## src/rtl/ultrasonic_ranging_ctrl.sv

```systemverilog
// ultrasonic_ranging_ctrl: sequences one ultrasonic ranging cycle at a time.
// Emits the trigger pulse, times the echo high width in clk cycles, and
// enforces the wait/echo timeout and the minimum trigger-to-trigger period.
module ultrasonic_ranging_ctrl #(
  parameter int TRIG_CYCLES    = 60,
  parameter int TIMEOUT_CYCLES = 150000,
  parameter int PERIOD_CYCLES  = 360000
) (
  input  logic        clk,
  input  logic        rst,
  input  logic        start,
  input  logic        auto_en,
  input  logic        echo_in,
  output logic        trig_out,
  output logic [23:0] echo_cycles,
  output logic        valid,
  output logic        timeout,
  output logic        busy
);

  localparam logic [23:0] TRIG_LAST = 24'(TRIG_CYCLES - 1);
  localparam logic [23:0] TO_LAST   = 24'(TIMEOUT_CYCLES - 1);
  localparam logic [23:0] TO_MAX    = 24'(TIMEOUT_CYCLES);
  localparam logic [23:0] PER_LAST  = 24'(PERIOD_CYCLES - 1);
  localparam logic [23:0] CNT_SAT   = 24'hFFFFFF;

  typedef enum logic [2:0] {
    S_IDLE,
    S_TRIG,
    S_WAIT_RISE,
    S_MEASURE,
    S_HOLDOFF
  } state_t;

  state_t      state, state_n;
  logic [23:0] cnt, cnt_n;
  logic [23:0] pcnt, pcnt_n;
  logic        echo_m, echo_s, echo_d;
  logic        rise, fall;
  logic        res_vld, res_to;
  logic [23:0] res_cyc;

  // Two-stage synchroniser for the raw echo, plus one delay stage for edges
  always_ff @(posedge clk) begin
    if (rst) begin
      echo_m <= 1'b0;
      echo_s <= 1'b0;
      echo_d <= 1'b0;
    end else begin
      echo_m <= echo_in;
      echo_s <= echo_m;
      echo_d <= echo_s;
    end
  end

  assign rise = echo_s & ~echo_d;
  assign fall = ~echo_s & echo_d;

  // Next-state, counter and result logic
  always_comb begin
    state_n = state;
    cnt_n   = cnt;
    // period counter runs in every non-IDLE state and saturates so a
    // stuck-high echo parked in HOLDOFF can never wrap it
    pcnt_n  = (pcnt == CNT_SAT) ? pcnt : pcnt + 24'd1;
    res_vld = 1'b0;
    res_to  = 1'b0;
    res_cyc = cnt;
    case (state)
      S_IDLE: begin
        pcnt_n = pcnt;
        if (start || auto_en) begin
          state_n = S_TRIG;
          cnt_n   = '0;
          pcnt_n  = '0;
        end
      end
      S_TRIG: begin
        if (cnt == TRIG_LAST) begin
          state_n = S_WAIT_RISE;
          cnt_n   = '0;
        end else begin
          cnt_n = cnt + 24'd1;
        end
      end
      S_WAIT_RISE: begin
        if (rise) begin
          // the rising cycle itself is the first high cycle
          state_n = S_MEASURE;
          cnt_n   = 24'd1;
        end else if (cnt == TO_LAST) begin
          state_n = S_HOLDOFF;
          res_vld = 1'b1;
          res_to  = 1'b1;
          res_cyc = CNT_SAT;
        end else begin
          cnt_n = cnt + 24'd1;
        end
      end
      S_MEASURE: begin
        // fall takes priority over the width limit in the same cycle
        if (fall) begin
          state_n = S_HOLDOFF;
          res_vld = 1'b1;
        end else if (cnt == TO_MAX) begin
          state_n = S_HOLDOFF;
          res_vld = 1'b1;
          res_to  = 1'b1;
          res_cyc = CNT_SAT;
        end else begin
          cnt_n = cnt + 24'd1;
        end
      end
      S_HOLDOFF: begin
        if (pcnt >= PER_LAST && !echo_s) state_n = S_IDLE;
      end
      default: state_n = S_IDLE;
    endcase
  end

  // State, counters and registered outputs
  always_ff @(posedge clk) begin
    if (rst) begin
      state       <= S_IDLE;
      cnt         <= '0;
      pcnt        <= '0;
      trig_out    <= 1'b0;
      busy        <= 1'b0;
      valid       <= 1'b0;
      timeout     <= 1'b0;
      echo_cycles <= '0;
    end else begin
      state    <= state_n;
      cnt      <= cnt_n;
      pcnt     <= pcnt_n;
      trig_out <= (state_n == S_TRIG);
      busy     <= (state_n != S_IDLE);
      valid    <= res_vld;
      if (res_vld) begin
        echo_cycles <= res_cyc;
        timeout     <= res_to;
      end
    end
  end

endmodule

```

## config.mk

```make
export PLATFORM = asap7
export DESIGN_NAME = ultrasonic_ranging_ctrl
export DESIGN_NICKNAME = d
export VERILOG_FILES = /design/src/rtl/ultrasonic_ranging_ctrl.sv
export SDC_FILE = /design/constraint.sdc
export NUM_CORES = 1
export LEC_CHECK = 0
export BUFFER_PORTS_ARGS = -buffer_cell BUFx2_ASAP7_75t_R
export CORE_MARGIN = 1.5
export CORE_UTILIZATION = 45
export CORNER = BC
export CTS_CLUSTER_DIAMETER = 20
export CTS_CLUSTER_SIZE = 12
export DETAILED_ROUTE_END_ITERATION = 6
export GPL_TIMING_DRIVEN = 0
export HOLD_SLACK_MARGIN = 10.0
export PLACE_DENSITY = 0.64
export SLEW_MARGIN = 20
export SYNTH_ARGS = -nofsm -noshare
export SYNTH_HDL_FRONTEND = slang
export SYNTH_SLANG_ARGS = --single-unit
```

## constraint.sdc

```tcl
# times in ps, capacitances in fF
create_clock -name clk -period 280 [get_ports clk]
set_input_delay 14 -clock clk [delete_from_list [all_inputs] [get_ports clk]]
set_output_delay 14 -clock clk [all_outputs]
set_load 5 [all_outputs]
```

==> results.yml, run 1 <==
grt:
  use_m2_pct: 17.62
  grt_busiest_layer: "M2"
  overflow: 0
  use_m4_pct: 1.720
  grt_pass1_vias: 3999
  grt_max_degree: 14
  grt_util_all_layers_pct: 7.107
  use_m3_pct: 12.84
  grt_pass1_wl_microns: 1952
routing:
  dr.pass1.iters: 3
  via_per_inst: 7.197
  drt_iter0_markers: 80
  ant_nets: 0
  wl_per_cell_microns: 1.984
  vias: 4412
  routed_wl_microns: 1216
  drc_errors: 0
logic_synthesis:
  synth_top_area_share_pct: 39.85
  yosysWarnings: 1
  ys_types: 32
  ys_ff_latch: 82
  syn_inst: 467
  syn_avg_cell_area_sq_um: 0.1285
  synth_area_leaders: "DFFHQNx1 40%, AOI21x1 6.8%, OAI21x1 5.8%"
  synth_area_sq_um: 60.00
  yosysTopAreaCell: "DFFHQNx1"
  ys_seq_area_share_pct: 39.85
  syn-num-nets: 472
  async_flop_share_pct: 0
  synth-main-ff-cell: "DFFHQNx1"
pwr:
  p_per_area_nw_per_um2: 13410
  ir_worst_vdd_v: 0.004789
  fin_total_pwr_w: 0.0009236
  p_leak_nw: 44.73
run_status:
  status: "finished, violations left"
  violations: "negative setup slack"
floorplan:
  die-width_microns: 14.55
  core_sq_um: 130.4
  pin_count: 33
  die_area_sq_um: 211.6
  num_rows: 42
  initial_utilization_pct: 46.00
  die_y_microns: 14.55
sta:
  holdWs_ps: 12.56
  relSlewSlack_pct: 82.95
  rsz0062_at_grt: "true"
  setup_viol: 1
  period_needed_ps: 280.5
  drv_slew: 0
  period_share_pct: 100.2
  skew_ps: 2.775
  worst_pin_slew_ps: 54.56
  final.setup.tns_ps: -0.5388
  finalHoldViolCount: 0
  fmax_ghz: 3.565
  fin_ws_ps: -0.5388
clock_tree:
  cts_root_buf: "BUFx4"
  cts_buffers: 9
  cts_num_sinks: 82
  cts_tree: "built"
  insertion_delay_ps: 48
  clk_pin_slew_ps: 19
  cts.path.max_buffers: 2
  htreeDepth: 3
critical_path:
  crit_type: "reg -> reg"
  crit_arrival_ps: 321
  crit_path_max_fanout: 7
  cp-end-kind: "flop"
  r2r_setup_slack_ps: -0.5
  required_ps: 320
  cp-start-kind: "flop"
layout:
  syn_to_final_growth_pct: 14.77
  n_antenna_cell: 0
  nets: 529
  drive_gt1_share_pct: 31.95
  stdcell_count: 613
  final_area_sq_um: 68.86
placement:
  dp_cells: 582
  dpl.hpwl_microns: 877.8
  place_area_sq_um: 64.72
  io_buffers: 31
  place.gp.congestion: 0.5463
job:
  drv_cap: 0
min_path:
  hold_class: "in -> reg"
routing by layer:
metal	up-vias	wire length, microns
M7	-	0
M6	0	0
M5	0	29
M4	26	79
M3	200	563
M2	2419	543
M1	1767	-
per-stage QoR:
stage	worst slack [ps]	utilization, %
floorplan	-24.08	-
global placement	-39.09	49.62
detailed placement	-39.63	49.62
CTS	-8.000	52.34
global route	-5.246	52.79
finish	-0.5388	52.79
cells in the final DEF, fill, tap and decap left out, types with 2 or more instances in the layout:
cell type	instances
BUFx12	4
DFFHQNx1	80
AND3x1	20
OA211x2	24
AND2x2	11
OA21x2	9
BUFx2	54
BUFx3	19
BUFx6f	4
AO32x1	6
XOR2x2	2
XNOR2x2	2
NAND2x1	24
AND4x1	6
AOI22x1	6
INVx1	56
OR2x2	12
NOR2x1	13
AND5x1	2
OR3x1	38
DFFHQNx2	2
OA22x2	11
OAI21x1	30
BUFx4	9
OR5x1	8
AO21x1	12
AOI21x1	35
OR4x1	20
registers in the layout (all words and copies together), names as in the netlist:
| name | count |
|---|---|
| busy | 1 |
| echo_cycles | 24 |
| pcnt | 24 |
| cnt | 24 |
| echo_d | 1 |
| trig_out | 1 |
| valid | 1 |
| timeout | 1 |
| state | 3 |
| echo_s | 1 |
| echo_m | 1 |
where the power goes:
group | internal [W] | switching (W)
sequential | 0.000444 | 0.00000346
clock | 0.000226 | 0.000157
combinational | 0.0000359 | 0.0000575
total | 0.000706 | 0.000218
layout make-up:
| cell class | instances | area (sq um) |
|---|---|---|
| Sequential cell | 82 | 23.94 |
| Clock buffer | 15 | 2.362 |
| Tap cell | 84 | 2.449 |
| Inverter | 56 | 2.449 |
| Timing Repair Buffer | 47 | 3.572 |
| Buffer | 30 | 2.654 |
| Fill cell | 713 | 61.57 |
| Clock inverter | 1 | 0.07290 |
| Multi-Input combinational cell | 298 | 31.36 |
worst paths after layout:
kind,cells past startpoint,startpoint,end
max,9,cnt[0],cnt[23]
min,5,echo_in,echo_m
min reg2reg,1,echo_m,echo_s
max reg2reg,9,cnt[0],cnt[23]
cell usage after synthesis (all sizes together), types with 12 or more instances:
cell	instances
DFFHQN	82
INV	56
OR3	38
AOI21	35
BUF	31
OAI21	30
NAND2	24
OA211	24
AND3	22
OR4	21
NOR2	13
AO21	12
OR2	12
worst max-delay path, cell delays in order, from the launching register on:
cell and delay (ps):
DFFHQNx1 39, BUFx6f 17, OR4x2 34, OR5x1 32, BUFx3 15, OR5x1 35, OR5x1 34, OR4x1 34
OAI21x1 11, AND3x2 21
logic make-up (layout without fill, tap and decap cells):
family / after synthesis / after routing / share of synthesized area, %
compound gates: 135 / 135 / 26.39
xor+xnor: 4 / 4 / 1.069
buf+inv: 87 / 149 / 8.068
flops: 82 / 82 / 39.85
simple gates: 159 / 159 / 24.62
what timing repair did:
| item | 4_1_cts | 5_1_grt |
|---|---|---|
| setup endpoints to repair | 46 | 43 |
| gates resized for setup | 4 | 16 |
| hold endpoints to repair | 14 | 0 |
| pin swaps | 5 | 3 |
| setup buffers | 7 | 3 |
| hold buffers | 6 | 0 |
(Power assumes the default switching activity.)
==> run 2, diff against run 1 <==
Settings changed: SKIP_CTS_REPAIR_TIMING set to 1.
==> run 2 against run 1 <==
The flow still finishes with violations (negative setup slack). Worst setup slack got worse by 22 ps. Clock skew rose by 0.29 ps. Clock-buffer cell count did not move. Routed wire length is 0.82% higher. Power up 0.19%. Sequential share of layout area fell by 0.56 points. Worst hold slack better by 5.0 ps. Largest power group unchanged.
==> results.yml, run 2 (same netlist as run 1, synthesis figures left out) <==
grt:
  overflow: 0
  grt_pass1_wl_microns: 1924
  grt_pass1_vias: 3922
  grt_max_degree: 14
  grt_util_all_layers_pct: 7.005
critical_path:
  required_ps: 320
  cp-start-kind: "flop"
  crit_type: "reg -> reg"
  crit_arrival_ps: 343
  cp-end-kind: "flop"
  crit-reg2reg-launch: "cnt[0]"
  r2r_setup_slack_ps: -22
  crit_path_max_fanout: 7
  cp-startpoint: "cnt[0]"
  rr_worst_depth: 9
  r2r_end: "cnt[23]"
pwr:
  ir_worst_vdd_v: 0.004831
  p_per_area_nw_per_um2: 13230
  fin_total_pwr_w: 0.0009254
  p_leak_nw: 46.50
routing:
  routed_wl_microns: 1226
  ant_nets: 0
  vias: 4466
  dr.pass1.iters: 4
  drc_errors: 0
  wl_per_cell_microns: 1.965
  via_per_inst: 7.157
  drt_iter0_markers: 76
job:
  drv_cap: 0
layout:
  final_cell_mix: "81 x DFFHQNx1, 57 x BUFx2, 56 x INVx1, 37 x OR3x1, 35 x AOI21x1"
  final_common_cell: "DFFHQNx1"
  nets: 540
  n_antenna_cell: 0
  syn_to_final_growth_pct: 16.57
  top_regs: "cnt: 24 flops, echo_cycles: 24 flops, pcnt: 24 flops"
  utilization_pct: 53.62
  drive_gt1_share_pct: 33.70
  nFillCells: 712
sta:
  relSlewSlack_pct: 82.52
  holdWs_ps: 17.60
  drv_slew: 0
  skew_ps: 3.064
  period_share_pct: 108.0
  fin_ws_ps: -22.47
  final.setup.tns_ps: -51.66
  finalHoldViolCount: 0
  setup_viol: 4
  worst_pin_slew_ps: 55.95
  period_needed_ps: 302.5
  rsz0062_at_grt: "true"
  fmax_ghz: 3.306
floorplan:
  die-width_microns: 14.55
  die_area_sq_um: 211.6
  pin_count: 33
  initial_utilization_pct: 46.00
  num_rows: 42
  core_sq_um: 130.4
  die_y_microns: 14.55
min_path:
  min_from: "auto_en"
  holdPathStages: 5
  min_to: "pcnt[1]"
  hold_class: "in -> reg"
clock_tree:
  cts_buffers: 9
  cts_root_buf: "BUFx4"
  htreeDepth: 3
  cts_num_sinks: 82
  clk_pin_slew_ps: 19
  cts.path.max_buffers: 2
  cts_tree: "built"
  insertion_delay_ps: 48
placement:
  io_buffers: 31
  dpl.hpwl_microns: 877.8
  place.gp.congestion: 0.5463
  pre_cts_slack_ps: -39.63
run_status:
  status: "finished, violations left"
  violations: "negative setup slack"
[run 2: worst max-delay path by stage]
| stage | endpoint | slack [ps] | depth (start not counted) |
|---|---|---|---|
| 2_1_floorplan | cnt[23] | -24 | 9 |
| 3_3_place_gp | cnt[23] | -39 | 9 |
| 3_5_place_dp | cnt[23] | -40 | 9 |
| 4_1_cts | cnt[23] | -37 | 9 |
| 5_1_grt | cnt[23] | -26 | 9 |
| 6_report | cnt[23] | -22 | 9 |
[run 2: area by class of cell]
class	instances	area (sq um)	share of cell area [%]
Clock inverter	1	0.07290	0.1042
Tap cell	84	2.449	3.502
Timing Repair Buffer	58	4.578	6.546
Sequential cell	82	23.93	34.21
Multi-Input combinational cell	298	31.45	44.97
Clock buffer	15	2.362	3.377
Buffer	30	2.654	3.794
Inverter	56	2.449	3.502
[run 2: power breakdown]
group | leakage, nW | internal [W] | switching [W]
Clock | 2.15 | 0.000226 | 0.000157
Sequential | 13.5 | 0.000444 | 0.00000345
Combinational | 30.8 | 0.0000373 | 0.0000581
[run 2: worst max-delay path: stages (launching register included)]
cell	delay, ps
DFFHQNx1	39
BUFx6f	16
OR4x2	38
OR5x1	33
BUFx3	15
OR5x1	40
OR5x2	45
OR4x1	33
OAI21x1	11
AND3x2	22
[run 2: layer usage]
metal | global-route usage, % | up-vias | wire length (microns)
M7 | 0 | - | 0
M6 | 0 | 0 | 0
M5 | 2.580 | 0 | 33
M4 | 1.739 | 32 | 85
M3 | 12.36 | 212 | 561
M2 | 17.63 | 2433 | 546
M1 | - | 1789 | -
[run 2: stage by stage]
stage	cell area, sq um	std cells
floorplan	60.01	467
global placement	64.72	582
detailed placement	64.72	582
CTS	67.16	598
global route	69.94	624
finish	69.94	624
==> run 3, diff against run 2 <==
Settings changed: CELL_PAD_IN_SITES_DETAIL_PLACEMENT set to 0, CELL_PAD_IN_SITES_GLOBAL_PLACEMENT set to 1, CORE_UTILIZATION 45 to 43, PLACE_DENSITY 0.64 to 0.74, TNS_END_PERCENT set to 20.
==> run 3 against run 2 <==
The flow still finishes with violations (negative setup slack). Worst setup slack better by 5.8 ps. Combinational power down 3.0%. Register-to-register slack better by 6 ps. Critical path type unchanged.
==> results.yml, run 3 (same netlist as run 1, synthesis figures left out) <==
routing:
  drc_errors: 0
  routed_wl_microns: 1239
  drt_iter0_markers: 82
  ant_nets: 0
  via_per_inst: 7.127
  dr.pass1.iters: 4
  wl_per_cell_microns: 1.989
  vias: 4440
critical_path:
  crit-reg2reg-launch: "cnt[1]"
  cp_common_cell: "OR5x1"
  path_cells: "BUFx6f > OR4x2 > OR5x1 > BUFx3 > OR5x1 > OR5x1 > OR4x1 > OAI21x1 > AND3x2"
  cp-startpoint: "cnt[1]"
  crit_type: "reg -> reg"
  required_ps: 320
  slowest_delay_ps: 42
  crit_arrival_ps: 337
  cp-start-kind: "flop"
  crit_slowest_cell: "OR5x1"
  cp-end-kind: "flop"
  crit_path_max_fanout: 7
clock_tree:
  cts.path.max_buffers: 2
  htreeDepth: 3
  cts_root_buf: "BUFx4"
  cts_num_sinks: 82
  clk_pin_slew_ps: 18
  cts_buffers: 9
  insertion_delay_ps: 48
  cts_tree: "built"
min_path:
  min_from: "auto_en"
  hold_class: "in -> reg"
sta:
  period_share_pct: 106.0
  rsz0062_at_grt: "true"
  drv_slew: 0
  relSlewSlack_pct: 83.67
  fmax_ghz: 3.371
  period_needed_ps: 296.7
  fin_ws_ps: -16.68
  worst_pin_slew_ps: 52.26
  setup_viol: 3
  final.setup.tns_ps: -27.51
  skew_ps: 2.798
  finalHoldViolCount: 0
pwr:
  p_leak_nw: 45.65
  ir_worst_vdd_v: 0.004905
  p_per_area_nw_per_um2: 12480
placement:
  pre_cts_slack_ps: -38.35
  dp_cells: 584
  io_buffers: 31
  dpl.hpwl_microns: 886.6
  place.gp.congestion: 0.5307
layout:
  nets: 538
  syn_to_final_growth_pct: 15.53
  top_regs: "cnt: 24 flops, echo_cycles: 24 flops, pcnt: 24 flops"
  stdcell_count: 623
  utilization_pct: 50.71
  nFillCells: 705
  n_antenna_cell: 0
  final_cell_mix: "79 x DFFHQNx1, 57 x BUFx2, 56 x INVx1, 38 x OR3x1, 35 x AOI21x1"
  final_common_cell: "DFFHQNx1"
  register_area_sq_um: 23.95
  multiInputGateArea_sq_um: 31.42
  drive_gt1_share_pct: 33.33
floorplan:
  die_area_sq_um: 219.4
  die-width_microns: 14.81
  num_rows: 43
  core_sq_um: 136.7
  die_y_microns: 14.81
  pin_count: 33
  initial_utilization_pct: 43.90
run_status:
  status: "finished, violations left"
  violations: "negative setup slack"
job:
  drv_cap: 0
grt:
  grt_max_degree: 13
  grt_pass1_wl_microns: 1945
  grt_pass1_vias: 3971
  grt_util_all_layers_pct: 7.057
  overflow: 0
==> run 3: changes by cell type in the layout (fill, tap and decap cells not counted), sizes merged <==
cell,before,now
BUF,103,101
INV,57,56
==> run 3: stage by stage <==
step	cell area [sq um]	hold slack, ps	power (W)
final	69.31	18.99	0.0008648
after global routing	69.31	16.26	0.0008873
after CTS	66.73	-25.96	0.0008593
after detailed placement	64.76	27.95	0.0005472
after global placement	64.76	28.08	0.0005470
after floorplan	60.00	16.15	0.0005342
==> run 3: path summary, 6_finish.rpt <==
path | cells past startpoint | slack [ps] | to
max reg2reg | 9 | -17 | cnt[23]
min reg2reg | 1 | 34 | echo_s
max | 9 | -17 | cnt[23]
min | 5 | 19 | pcnt[15]
==> run 3: where the power goes <==
part	switching, W	total, W	internal [W]
Sequential	0.00000400	0.000448	0.000444
Clock	0.000150	0.000324	0.000174
Combinational	0.0000570	0.0000926	0.0000355
Total	0.000211	0.000865	0.000654
==> run 3: per-layer routing <==
layer  vias up  routed length [microns]  GRT usage [%]
M6           0                        0              0
M4          24                       93          1.976
M3         176                      573          12.90
M1        1784                        -              -
M7           -                        0              0
M2        2456                      541          17.11
M5           0                       30          2.621
==> run 3: area by class of cell <==
cell class	count	share of cell area, %
Clock buffer	15	2.840
Multi-Input combinational cell	298	45.33
Tap cell	86	3.618
Timing Repair Buffer	55	6.142
Sequential cell	82	34.56
Inverter	56	3.534
Buffer	31	3.976
==> run 3: worst max-delay path, delay by kind of cell, from the launching register on <==
kind                   cells  cell delay, ps
AOI/OAI and AO/OA          1              11
buffers and inverters      2              32
DFF                        1              39
and+or+nand+nor            6             205
